`src/rtl/peak_detector.sv`:
```
// Pulse peak detector for one shaping-filter channel: threshold trigger, peak amplitude/time,
// time-over-threshold and a hold-off window before re-arming.
//
// state      | meaning
// -----------+----------------------------------------------------------
// S_IDLE     | armed, waiting for a sample above threshold
// S_ABOVE    | inside a pulse, tracking maximum and width
// S_WAIT_LOW | pulse hit MAX_WIDTH and was reported, waiting for it to fall
// S_HOLDOFF  | counting consecutive below-threshold samples before re-arm
module peak_detector #(
  parameter int DATA_W    = 16,
  parameter int TS_W      = 32,
  parameter int WIDTH_W   = 8,
  parameter int MAX_WIDTH = 255,
  parameter int HOLDOFF   = 8
) (
  input  logic               clk,
  input  logic               reset,
  input  logic [DATA_W-1:0]  input_data,
  input  logic [DATA_W-1:0]  threshold,
  output logic               peak_valid,
  output logic [DATA_W-1:0]  peak_amplitude,
  output logic [TS_W-1:0]    peak_time,
  output logic [WIDTH_W-1:0] peak_width,
  output logic               too_long,
  output logic               busy
);

  localparam int HW = (HOLDOFF > 0) ? $clog2(HOLDOFF + 1) : 1;
  localparam logic [HW-1:0]      HOLD_LOAD = HW'(HOLDOFF);
  localparam logic [WIDTH_W-1:0] MAXW      = WIDTH_W'(MAX_WIDTH);

  typedef enum logic [1:0] {
    S_IDLE,
    S_ABOVE,
    S_WAIT_LOW,
    S_HOLDOFF
  } state_t;

  state_t state;

  logic [TS_W-1:0]          ts_cnt;
  logic signed [DATA_W-1:0] x_r;
  logic signed [DATA_W-1:0] thr_r;
  logic [TS_W-1:0]          ts_r;

  logic signed [DATA_W-1:0] max_r;
  logic [TS_W-1:0]          tmax_r;
  logic [WIDTH_W-1:0]       width_r;
  logic [HW-1:0]            hold_cnt;

  logic                     above;
  logic                     new_peak;
  logic signed [DATA_W-1:0] max_next;
  logic [TS_W-1:0]          tmax_next;
  logic [WIDTH_W-1:0]       width_inc;

  always_comb begin
    above     = x_r > thr_r;
    new_peak  = x_r > max_r;
    max_next  = new_peak ? x_r : max_r;
    tmax_next = new_peak ? ts_r : tmax_r;
    width_inc = width_r + WIDTH_W'(1);
  end

  assign busy = (state != S_IDLE);

  always_ff @(posedge clk) begin
    if (reset) begin
      state          <= S_IDLE;
      ts_cnt         <= '0;
      x_r            <= '0;
      thr_r          <= '0;
      ts_r           <= '0;
      max_r          <= '0;
      tmax_r         <= '0;
      width_r        <= '0;
      hold_cnt       <= '0;
      peak_valid     <= 1'b0;
      peak_amplitude <= '0;
      peak_time      <= '0;
      peak_width     <= '0;
      too_long       <= 1'b0;
    end else begin
      // stage 1: capture sample, threshold and its timestamp together
      ts_cnt     <= ts_cnt + TS_W'(1);
      x_r        <= input_data;
      thr_r      <= threshold;
      ts_r       <= ts_cnt;
      peak_valid <= 1'b0;

      case (state)
        S_IDLE: begin
          if (above) begin
            max_r   <= x_r;
            tmax_r  <= ts_r;
            width_r <= WIDTH_W'(1);
            if (MAX_WIDTH == 1) begin
              peak_valid     <= 1'b1;
              peak_amplitude <= x_r;
              peak_time      <= ts_r;
              peak_width     <= WIDTH_W'(1);
              too_long       <= 1'b1;
              state          <= S_WAIT_LOW;
            end else begin
              state <= S_ABOVE;
            end
          end
        end

        S_ABOVE: begin
          if (above) begin
            max_r   <= max_next;
            tmax_r  <= tmax_next;
            width_r <= width_inc;
            if (width_inc == MAXW) begin
              peak_valid     <= 1'b1;
              peak_amplitude <= max_next;
              peak_time      <= tmax_next;
              peak_width     <= width_inc;
              too_long       <= 1'b1;
              state          <= S_WAIT_LOW;
            end
          end else begin
            peak_valid     <= 1'b1;
            peak_amplitude <= max_r;
            peak_time      <= tmax_r;
            peak_width     <= width_r;
            too_long       <= 1'b0;
            if (HOLDOFF == 0) begin
              state <= S_IDLE;
            end else begin
              hold_cnt <= HOLD_LOAD;
              state    <= S_HOLDOFF;
            end
          end
        end

        S_WAIT_LOW: begin
          if (!above) begin
            if (HOLDOFF == 0) begin
              state <= S_IDLE;
            end else begin
              hold_cnt <= HOLD_LOAD;
              state    <= S_HOLDOFF;
            end
          end
        end

        S_HOLDOFF: begin
          // a tail bump restarts the quiet window instead of retriggering
          if (above) begin
            hold_cnt <= HOLD_LOAD;
          end else if (hold_cnt <= HW'(1)) begin
            hold_cnt <= '0;
            state    <= S_IDLE;
          end else begin
            hold_cnt <= hold_cnt - HW'(1);
          end
        end

        default: state <= S_IDLE;
      endcase
    end
  end

endmodule
```
`config.mk`:
```
export PLATFORM = ihp-sg13g2
export DESIGN_NAME = peak_detector
export DESIGN_NICKNAME = d
export VERILOG_FILES = /design/src/rtl/peak_detector.sv
export SDC_FILE = /design/constraint.sdc
export NUM_CORES = 1
export LEC_CHECK = 0
export ABC_AREA = 1
export BUFFER_PORTS_ARGS = -buffer_cell sg13g2_buf_2
export CAP_MARGIN = 10
export CORE_MARGIN = 20
export CORE_UTILIZATION = 45
export DETAILED_ROUTE_END_ITERATION = 7
export REMOVE_ABC_BUFFERS = 1
export SYNTH_ARGS = -nofsm -noshare
export SYNTH_HDL_FRONTEND = slang
export SYNTH_SLANG_ARGS = --single-unit
```
`constraint.sdc`:
```
create_clock -name clk -period 3.1 [get_ports clk]
set_input_delay 0.155 -clock clk [delete_from_list [all_inputs] [get_ports clk]]
set_output_delay 0.155 -clock clk [all_outputs]
set_load 0.01 [all_outputs]
```
* Yosys cells after proc, flatten, opt, wreduce, memory -nomap -nowiden
Index checks and enable logic that the tools add are counted.
** Storage, ports and cells
- Bits in read-only memories :: 0
- Register bits :: 216
- Input bits :: 34
- Output and inout bits :: 59
- RAM bits :: 0
- Bits in latches :: 0
- Memories :: 0
- Word-level logic and storage cells :: 75
** Cells by class
- $lt $le $gt $ge :: 3
- Reduce and logical (&&, ||, !) cells :: 10
- Equality and inequality tests :: 12
- $add $sub $neg :: 3
- Multiply operators :: 0
- Mux-type cells :: 32
- Bitwise gates (word level) :: 1
- Div/mod/pow operators :: 0
- Shifts and indexed selects :: 0
** Operators with widths (count)
- $mux W32 :: 5
- $mux W16 :: 5
- $pmux W32 S2 :: 1
- $add A32 B1 Y32 const B :: 1
- $gt A16 B16 Y1 :: 2
- $mux W8 :: 4
- $pmux W16 S2 :: 1
- $pmux W8 S2 :: 1
- $mux W2 :: 6
- $mux W4 :: 3
- $ne A2 B2 Y1 const B :: 6
- $add A8 B1 Y8 const B :: 1
- $eq A8 B8 Y1 const B :: 1
- $pmux W2 S4 :: 1
- $pmux W4 S2 :: 1
- $reduce_bool A2 Y1 :: 3
- $reduce_and A5 Y1 :: 1
- $eq A2 B2 Y1 const B :: 2
- $le A4 B1 Y1 const B :: 1
- $mux W1 :: 4
- $reduce_and A2 Y1 :: 2
- $reduce_or A2 Y1 :: 2
- $sub A4 B1 Y4 const B :: 1
- $ne A3 B3 Y1 const B :: 1
- other kinds (5) :: 5

* Logic depth before layout (Yosys ltp)
Gate-level depths: netlist of the first run.
- Depth after elaboration :: 5
- Mapped depth :: 19
- Depth with buffers taken out :: 16

* Least setup slack after synthesis of the first run
No wires, ideal clock.
- Path kind :: register -> register
- From :: reg ts_cnt[0]
- To :: reg ts_cnt[31]
- Required time :: 2.980 ns
- Buffers on the path :: 0
- Stages on the path, launching flop included :: 16
- Setup time :: 0.120 ns
- Period minus slack after synthesis :: 2.172 ns
- Arrival :: 2.053 ns
- Path slack :: 0.928 ns
- Cells stage by stage :: dfrbpq_1 -> nand2_2 -> nor3_2 -> nand4_1 -> nor3_2 -> nand4_1 -> nor3_2 -> nand4_1 -> nor3_2 -> nand3_1 -> nor3_2 -> nand3_1 -> nor3_2 -> nand2_2 -> nand2_2 -> nor2b_2
** Between the ends
- Cells in the longest elaborated chain, start to end :: 1
** RTL lines
- start, declared :: line 42 : logic [TS_W-1:0] ts_cnt;
- start signal, assigned :: line 86 : ts_cnt <= ts_cnt + TS_W'(1);
- $add A32 B1 Y32 :: line 86
No other way between the ends.
A chain may end at the register's enable or synchronous reset.

* Worst setup path after layout of the first run
Same ends and word-level chain as after synthesis.

==> results.cfg, run 1 <==
[timing]
skew_ns = 0.00877
finalSetupViolations = 0
hold_viol_final = 0
rsz0062_at_grt = false
fin_crit_sh_pct = 82.2
drv_fanout = 0
slew_headroom_pct = 90.9
worst_slew_pin_slew_ns = 0.229
min_period_ns = 2.55
max_freq_ghz = 0.392
slew_violations = 0

[min_path]
hp-start = reset
hold_path_class = in -> reg
hold_end = peak_time[29]$_SDFFE_PP0P_
holdPathStages = 2

[floorplanning]
die_h_um = 248
core.rowCount = 54
initial_utilization_pct = 46.0
tapCellCount = 0
ios = 93
core_um2 = 42400
die_x_um = 248
die-area_um2 = 61600

[routing]
dr_wl_metal3_mm = 15.7
ant_nets = 0
totalWireLength_mm = 35.9
vias = 9070
wl_per_cell_um = 21.3
post-route-drc-count = 0
vias_per_cell = 5.39
route.metal4.wl_um = 784
drt_pre_antenna_iters = 5
drt_iter0_drc = 374
routedLengthmetal2_mm = 19.4

[worst_setup_path]
regToRegStartpoint = ts_cnt[0]$_SDFF_PP0_
arrival_ns = 2.73
path_class = reg -> reg
cp_max_fo = 4
r2r_slack_ns = 0.55
worst_ep_required_time_ns = 3.28
crit_path_end_kind = flip-flop
reg2reg_to = ts_cnt[31]$_SDFF_PP0_
cp-start-kind = flip-flop
r2r_cells = 15

[placed_design]
port_buffers = 92
dpl.hpwl_mm = 27.9
gp_congestion = 0.490
dpl.cell_count = 1625
place_area_um2 = 22100

[synthesis]
ys_types = 25
synthCells = 1288
ys_ff_latch = 216
synth-seq-area-share_pct = 54.2
avgSynthCellArea_um2 = 15.2
yosysWarningCount = 1
syn_area_um2 = 19500

[cells_and_area]
fill_cells = 2390
diodes = 0
syn2layout_area_growth_pct = 22.7
layout_common_cells = 216 x dfrbpq_1, 216 x tiehi, 192 x nand2_1
multiInputGateArea_um2 = 7560
final_cell_count_no_fill = 1684
nNetsFinal = 1719
regArea_um2 = 10600
drive_gt1_share_pct = 8.25
stdcell_area_um2 = 24000

[global_route]
overflow = 0
grt_max_degree = 9
antenna_found_initial = 0
first_global_vias = 9170
use_metal4_pct = 0
grtUsagemetal3_pct = 12.2
grt_pass1_wl_mm = 57.6
grt_usage_pct = 7.68
grt_util_metal2_pct = 19.3
top_usage_layer = Metal2

[pwr]
power_density_nw_per_um2 = 338
power_leakage_nw = 1260
vdd_drop_max_mv = 14.2

[clocking]
cts-root-buf = buf_8
numCtsBuffers = 32
cts_tree = built
htree_levels = 2
cts_sinks = 216
clock_path_buffers = 3
clk_pin_slew_worst_paths_ns = 0.03
insertion_delay_ns = 0.30

[run_status]
status = finished clean

[run]
drv_cap = 0
## repair_timing
action                    CTS  global route
resized for setup           0             0
hold buffers               25             1
setup buffers               0             0
hold endpoints to repair   25             1
## worst max-delay path, stage by stage, from the launching register on
cell,delay [ns]
dfrbpq_1,0.20
nand2_2,0.07
nor3_2,0.14
nand4_1,0.24
nor3_2,0.12
nand4_1,0.21
nor3_2,0.17
nand4_1,0.21
nor3_2,0.17
nand3_1,0.18
nor3_2,0.16
nand3_1,0.18
nor3_2,0.17
nand2_2,0.09
nand2_2,0.04
nor2b_2,0.09
## flip-flops by register name, summed over array words and instances (netlist names)
name,count
hold_cnt,4
max_r,16
peak_amplitude,16
peak_time,32
peak_valid,1
peak_width,8
state,2
thr_r,16
tmax_r,32
too_long,1
ts_cnt,32
ts_r,32
width_r,8
x_r,16
## cell usage after synthesis
library cell | number | share of area, %
inv_1 | 132 | 3.7
xor2_1 | 2 | 0.15
nand2b_1 | 5 | 0.23
nor2_1 | 142 | 5.3
nor4_1 | 9 | 0.50
nand4_1 | 6 | 0.33
inv_2 | 1 | 0.037
and2_1 | 2 | 0.093
a22oi_1 | 57 | 3.2
dfrbpq_1 | 216 | 54
nand2_2 | 3 | 0.17
o21ai_1 | 121 | 5.6
nor2b_1 | 55 | 2.6
nand3_1 | 18 | 0.84
a21oi_1 | 128 | 6.0
xnor2_1 | 10 | 0.74
nand2_1 | 192 | 7.1
tiehi | 1 | 0.037
buf_1 | 88 | 3.3
nor3_2 | 6 | 0.50
a221oi_1 | 3 | 0.22
and3_1 | 3 | 0.20
nor3_1 | 37 | 1.7
nor2b_2 | 1 | 0.065
a21o_1 | 50 | 3.3
## how the worst max path moves through the flow
| stage | from | end | slack, ns | cells after the start |
|---|---|---|---|---|
| after detailed placement | ts_cnt[0]$_SDFF_PP0_ | ts_cnt[31]$_SDFF_PP0_ | 0.53 | 15 |
| after CTS | ts_cnt[0]$_SDFF_PP0_ | ts_cnt[31]$_SDFF_PP0_ | 0.50 | 15 |
| after floorplan | state[0]$_SDFFE_PP0P_ | too_long$_SDFFE_PP0P_ | -2.16 | 6 |
| after global routing | ts_cnt[0]$_SDFF_PP0_ | ts_cnt[31]$_SDFF_PP0_ | 0.1 | 15 |
| final | ts_cnt[0]$_SDFF_PP0_ | ts_cnt[31]$_SDFF_PP0_ | 0.55 | 15 |
| after global placement | ts_cnt[0]$_SDFF_PP0_ | ts_cnt[31]$_SDFF_PP0_ | 0.61 | 15 |
## kinds of logic (layout without fill, tap and decap cells)
group | count (synthesis) | count (layout) | share of synthesized area [%]
simple gates | 479 | 479 | 19.6
compound gates | 359 | 359 | 18.2
buf+inv | 221 | 402 | 6.99
flops | 216 | 216 | 54.2
xor+xnor | 12 | 12 | 0.893
other cells | 1 | 216 | 0.0372
## layout make-up
| cell class | count | area share [%] |
|---|---|---|
| multi-input combinational | 850 | 31.6 |
| inverter | 133 | 3.03 |
| sequential | 216 | 44.2 |
| tie | 216 | 6.54 |
| timing repair buffer | 236 | 8.88 |
| clock buffer | 33 | 5.80 |
## routing by layer
| layer | share of wire [%] | up-vias |
|---|---|---|
| Metal5 | 0 | - |
| Metal4 | 2.2 | 0 |
| Metal3 | 44 | 146 |
| Metal2 | 54 | 3923 |
| Metal1 | - | 5001 |
## metrics by stage
stage / TNS (ns) / utilization (%) / hold slack (ns) / power [mW] / worst slack, ns
2_1_floorplan: -191.29 / - / 0.208 / 5.39 / -2.16
3_3_place_gp: 0 / 52.2 / 0.264 / 5.86 / 0.607
3_5_place_dp: 0 / 52.2 / 0.273 / 5.90 / 0.528
4_1_cts: 0 / 56.4 / 0.00360 / 8.14 / 0.501
5_1_grt: 0 / 56.5 / 0.00136 / 8.49 / 0.0968
6_report: 0 / 56.5 / 0.0216 / 8.10 / 0.551
## where the power goes
part / internal [mW] / switching [mW] / total, mW
logic: 0.562 / 1.06 / 1.62
registers: 4.15 / 0.121 / 4.28
clock network: 1.42 / 0.783 / 2.21
total: 6.14 / 1.96 / 8.10
Note: power is estimated with default switching activity, not from simulation.
==> run 2, diff against run 1 <==
==> constraint.sdc (replaced) <==
create_clock -name clk -period 2.7 [get_ports clk]
set_input_delay 0.135 -clock clk [delete_from_list [all_inputs] [get_ports clk]]
set_output_delay 0.135 -clock clk [all_outputs]
set_load 0.01 [all_outputs]
==> run 2 against run 1 <==
Net effect:
- die area stayed put
- non-clock buffer count is 20 higher
- global-route usage is 0.15 points higher
- clock power is 14% higher
- largest power group unchanged
==> results.cfg, run 2 (synthesis results as in run 1) <==
[floorplanning]
die_x_um = 248
core_um2 = 42400
core.rowCount = 54
ios = 93
initial_utilization_pct = 46.0
die_h_um = 248
die-area_um2 = 61600
tapCellCount = 0

[worst_setup_path]
regToRegStartpoint = ts_cnt[0]$_SDFF_PP0_
startpoint = ts_cnt[0]$_SDFF_PP0_
arrival_ns = 2.63
crit_path_end_kind = flip-flop
cp-start-kind = flip-flop
r2r_cells = 18
path_common_cell = nor3_2
path_cells = nand2_2 -> nor3_2 -> nand4_1 -> buf_4 -> nor3_2 -> nand4_1 -> buf_4 -> nor3_2 -> nand4_1 -> buf_2 -> nor3_2 -> nand3_1 -> nor3_2 -> nand3_1 -> nor3_2 -> nand2_2 -> nand2_2 -> nor2b_2
cp_slowest_cell = dfrbpq_1
slowest_delay_ns = 0.21
path_class = reg -> reg
cp_max_fo = 4
worst_ep_required_time_ns = 2.88

[placed_design]
gp_congestion = 0.491
port_buffers = 92
place_ws_ns = 0.188
dpl.hpwl_mm = 28.0

[timing]
min_period_ns = 2.45
worst_slew_pin_slew_ns = 0.368
slew_violations = 0
max_freq_ghz = 0.408
skew_ns = 0.00579
worst_slack_ns = 0.247
slew_headroom_pct = 85.3
rsz0062_at_grt = false
fin_crit_sh_pct = 90.8
finalSetupViolations = 0
drv_fanout = 0
hold_viol_final = 0

[cells_and_area]
nNetsFinal = 1739
regArea_um2 = 10600
drive_gt1_share_pct = 8.69
fill_cells = 2324
postLayoutCoreUtil_pct = 57.0
diodes = 0
multiInputGateArea_um2 = 7560
layout_common_cells = 216 x dfrbpq_1, 216 x tiehi, 192 x nand2_1
syn2layout_area_growth_pct = 23.9

[global_route]
use_metal4_pct = 0
grtUsagemetal3_pct = 12.4
grt_max_degree = 9
grt_pass1_wl_mm = 58.6
first_global_vias = 9369
antenna_found_initial = 0
grt_util_metal2_pct = 19.7
overflow = 0
grt_usage_pct = 7.83
top_usage_layer = Metal2

[clocking]
htree_levels = 2
cts_tree = built
cts_sinks = 216
numCtsBuffers = 32
insertion_delay_ns = 0.30
cts-root-buf = buf_8
clk_pin_slew_worst_paths_ns = 0.03
cts_resized = 0
clock_path_buffers = 3

[routing]
drt_pre_antenna_iters = 5
drt_iter0_drc = 484
vias = 9314
post-route-drc-count = 0
wl_per_cell_um = 21.5
ant_nets = 0
totalWireLength_mm = 36.6
vias_per_cell = 5.47

[pwr]
vdd_drop_max_mv = 6.60
power_density_nw_per_um2 = 386
power_leakage_nw = 1260

[run_status]
status = finished clean

[run]
drv_cap = 0

[min_path]
holdPathStages = 3
hold_path_class = in -> reg
hp-start = reset
[run 2: final timing paths]
path	endpoint	slack [ns]
setup / recovery	ts_cnt[31]$_SDFF_PP0_	0.25
hold reg to reg	ts_r[6]$_SDFF_PP0_	0.28
hold / removal	tmax_r[31]$_SDFFE_PP0P_	0.19
setup reg to reg	ts_cnt[31]$_SDFF_PP0_	0.25
[run 2: stage by stage]
step	power (mW)	hold slack (ns)	instance area [um^2]	instances	setup TNS, ns
4_1_cts	9.37	0.173	24100	1699	0
5_1_grt	9.76	0.179	24200	1704	0
6_report	9.33	0.194	24200	1704	0
3_3_place_gp	6.76	0.264	22200	1634	0
2_1_floorplan	6.19	0.188	20400	1415	-237.54
3_5_place_dp	6.80	0.276	22200	1634	0
[run 2: layer usage]
layer   routed length (um)  vias up  share of wire [%]
Metal4                 871        0                2.4
Metal3               15900      171                 43
Metal2               19800     4112                 54
Metal5                   0        -                  0
Metal1                   -     5031                  -
[run 2: power by group]
group          switching [mW]  total (mW)  internal, mW
clock                   0.896        2.53          1.63
combinational            1.22        1.88         0.667
sequential              0.143        4.91          4.77
total                    2.26        9.33          7.07
[run 2: timing repair]
item,CTS,global route
endpoints found under the hold margin,32,0
setup endpoints to repair,0,4
setup buffers,0,5
hold buffers,32,0
[run 2: final cells by class]
class                   instances  share of cell area [%]
clock buffers                  33                    5.74
multi-input cells             850                    31.3
flip-flops and latches        216                    43.7
repair buffers                256                    9.77
inverters                     133                    3.00
tie cells                     216                    6.48
[run 2: critical path, delay by kind of cell (launching register included)]
family | cells | cell delay (ns)
buffers and inverters | 3 | 0.33
flip-flops | 1 | 0.21
AND/OR/NAND/NOR | 15 | 1.79
==> run 3, diff against run 2 <==
--- a/config.mk
+++ b/config.mk
@@ -11,6 +11,7 @@
 export CORE_MARGIN = 20
 export CORE_UTILIZATION = 45
 export DETAILED_ROUTE_END_ITERATION = 7
+export PLACE_DENSITY = 0.67
 export REMOVE_ABC_BUFFERS = 1
 export SYNTH_ARGS = -nofsm -noshare
 export SYNTH_HDL_FRONTEND = slang
==> constraint.sdc (replaced) <==
create_clock -name clk -period 2.11 [get_ports clk]
set_input_delay 0 -clock clk [delete_from_list [all_inputs] [get_ports clk]]
set_output_delay 0 -clock clk [all_outputs]
set_load 0.01 [all_outputs]
==> run 3 against run 2 <==
Net effect:
- combinational power grew 45%
- hold slack improved by 0.029 ns
- critical path depth shrank 3
- sequential power grew 28%
==> results.cfg, run 3 (synthesis results as in run 1) <==
[timing]
max_freq_ghz = 0.479
slew_violations = 0
slew_headroom_pct = 85.2
drv_fanout = 0
min_period_ns = 2.09
rsz0062_at_grt = true
fin_crit_sh_pct = 99.0
hold_viol_final = 0
worst_slew_pin_slew_ns = 0.370
skew_ns = 0.00740
finalSetupViolations = 0
hold_slack_ns = 0.224

[worst_setup_path]
cp-start-kind = flip-flop
arrival_ns = 2.27
path_common_cell = nor3_2
reg2reg_to = ts_cnt[31]$_SDFF_PP0_
cp_slowest_cell = dfrbpq_2
regToRegStartpoint = ts_cnt[0]$_SDFF_PP0_
cp_max_fo = 4
crit_path_end_kind = flip-flop
r2r_slack_ns = 0.02
r2r_cells = 15
path_cells = nand2_2 -> nor3_2 -> nand4_1 -> nor3_2 -> nand4_1 -> nor3_2 -> nand4_1 -> nor3_2 -> nand3_1 -> nor3_2 -> nand3_1 -> nor3_2 -> nand2_2 -> nand2_2 -> nor2b_2
slowest_delay_ns = 0.19
worst_ep_required_time_ns = 2.29
path_class = reg -> reg

[floorplanning]
core_um2 = 42400
die-area_um2 = 61600
core.rowCount = 54
die_x_um = 248
tapCellCount = 0
initial_utilization_pct = 46.0
ios = 93
die_h_um = 248

[pwr]
power_density_nw_per_um2 = 491
power_frac_clock_pct = 26.5
vdd_drop_max_mv = 11.2
combPwrFrac_pct = 22.2
seqPwrFrac_pct = 51.3
internal_power_mw = 9.29
p_switching_mw = 2.96
power_leakage_nw = 1220
swShare_pct = 24.2

[clocking]
cts_sinks = 216
cts-root-buf = buf_8
cts_tree = built
clock_path_buffers = 3
insertion_delay_ns = 0.30
clk_pin_slew_worst_paths_ns = 0.03
numCtsBuffers = 32
htree_levels = 2

[routing]
post-route-drc-count = 0
ant_nets = 0
totalWireLength_mm = 37.2
vias = 9406
wl_per_cell_um = 21.3
drt_pre_antenna_iters = 4
vias_per_cell = 5.39
drt_iter0_drc = 411

[min_path]
hold_end = thr_r[8]$_SDFF_PP0_
hp-start = threshold[8]
hold_path_class = in -> reg
holdPathStages = 3

[cells_and_area]
fill_cells = 2333
syn2layout_area_growth_pct = 27.8
final_cell_count_no_fill = 1746
diodes = 0
nNetsFinal = 1781
layout_commonest_cell = tiehi
drive_gt1_share_pct = 11.9
layout_common_cells = 216 x tiehi, 211 x dfrbpq_1, 190 x nand2_1

[global_route]
first_global_vias = 9249
antenna_found_initial = 0
grt_pass1_wl_mm = 58.6
use_metal4_pct = 0
grt_max_degree = 9
grt_util_metal2_pct = 20.1
top_usage_layer = Metal2
grt_usage_pct = 7.88
overflow = 0
grtUsagemetal3_pct = 12.3

[placed_design]
port_buffers = 92
dpl.cell_count = 1660
gp_congestion = 0.497
dpl.hpwl_mm = 28.2

[run]
drv_cap = 0

[run_status]
status = finished clean
run 3: worst max path at each step:
stage	start	to	slack (ns)	depth (start not counted)
2_1_floorplan	state[0]$_SDFFE_PP0P_	too_long$_SDFFE_PP0P_	-3.15	6
3_3_place_gp	ts_cnt[0]$_SDFF_PP0_	ts_cnt[31]$_SDFF_PP0_	0.06	15
3_5_place_dp	x_r[10]$_SDFF_PP0_	max_r[12]$_SDFFE_PP0P_	-0.23	18
4_1_cts	ts_cnt[0]$_SDFF_PP0_	ts_cnt[31]$_SDFF_PP0_	0.0001	15
5_1_grt	ts_cnt[0]$_SDFF_PP0_	ts_cnt[31]$_SDFF_PP0_	-0.18	15
6_report	ts_cnt[0]$_SDFF_PP0_	ts_cnt[31]$_SDFF_PP0_	0.02	15
run 3: stage by stage:
| step | total power, mW | area [um^2] | setup TNS, ns | utilization [%] | setup slack, ns |
|---|---|---|---|---|---|
| 3_5_place_dp | 8.86 | 22600 | -2.69 | 53.3 | -0.227 |
| 2_1_floorplan | 7.92 | 20400 | -307.34 | - | -3.15 |
| 6_report | 12.2 | 24900 | 0 | 58.8 | 0.0209 |
| 4_1_cts | 12.2 | 24500 | 0 | 57.8 | 0.000131 |
| 3_3_place_gp | 8.80 | 22600 | 0 | 53.2 | 0.0608 |
| 5_1_grt | 12.8 | 24900 | -3.40 | 58.8 | -0.183 |
run 3: cell type report:
| cell class | instances | area [um^2] | area share, % |
|---|---|---|---|
| Timing Repair Buffer | 298 | 3040 | 12.2 |
| Clock buffer | 33 | 1390 | 5.57 |
| Sequential cell | 216 | 10600 | 42.5 |
| Tie cell | 216 | 1570 | 6.29 |
| Inverter | 133 | 737 | 2.95 |
| Multi-Input combinational cell | 850 | 7620 | 30.5 |
run 3: critical path: cells and delay by family, from the launching register on:
family,cells,cell delay [ns]
DFF,1,0.19
and+or+nand+nor,15,1.78
run 3: power groups by stage:
| stage | clock (mW) | combinational, mW | sequential, mW |
|---|---|---|---|
| 2_1_floorplan | 0 | 1.62 | 6.30 |
| 3_3_place_gp | 0 | 2.48 | 6.33 |
| 3_5_place_dp | 0 | 2.52 | 6.33 |
| 4_1_cts | 3.30 | 2.58 | 6.29 |
| 5_1_grt | 3.44 | 3.05 | 6.32 |
| 6_report | 3.24 | 2.72 | 6.29 |
run 3: what timing repair did:
item,4_1_cts,5_1_grt
gates resized for setup,4,49
setup endpoints to repair,64,119
gates cloned,0,0
setup buffers,0,21
pin swaps,0,9
hold buffers,33,0
hold endpoints to repair,34,0
run 3: metal layers:
| layer | vias up | routed length (um) |
|---|---|---|
| Metal2 | 4115 | 20300 |
| Metal5 | - | 0 |
| Metal4 | 0 | 930 |
| Metal1 | 5133 | - |
| Metal3 | 158 | 16000 |
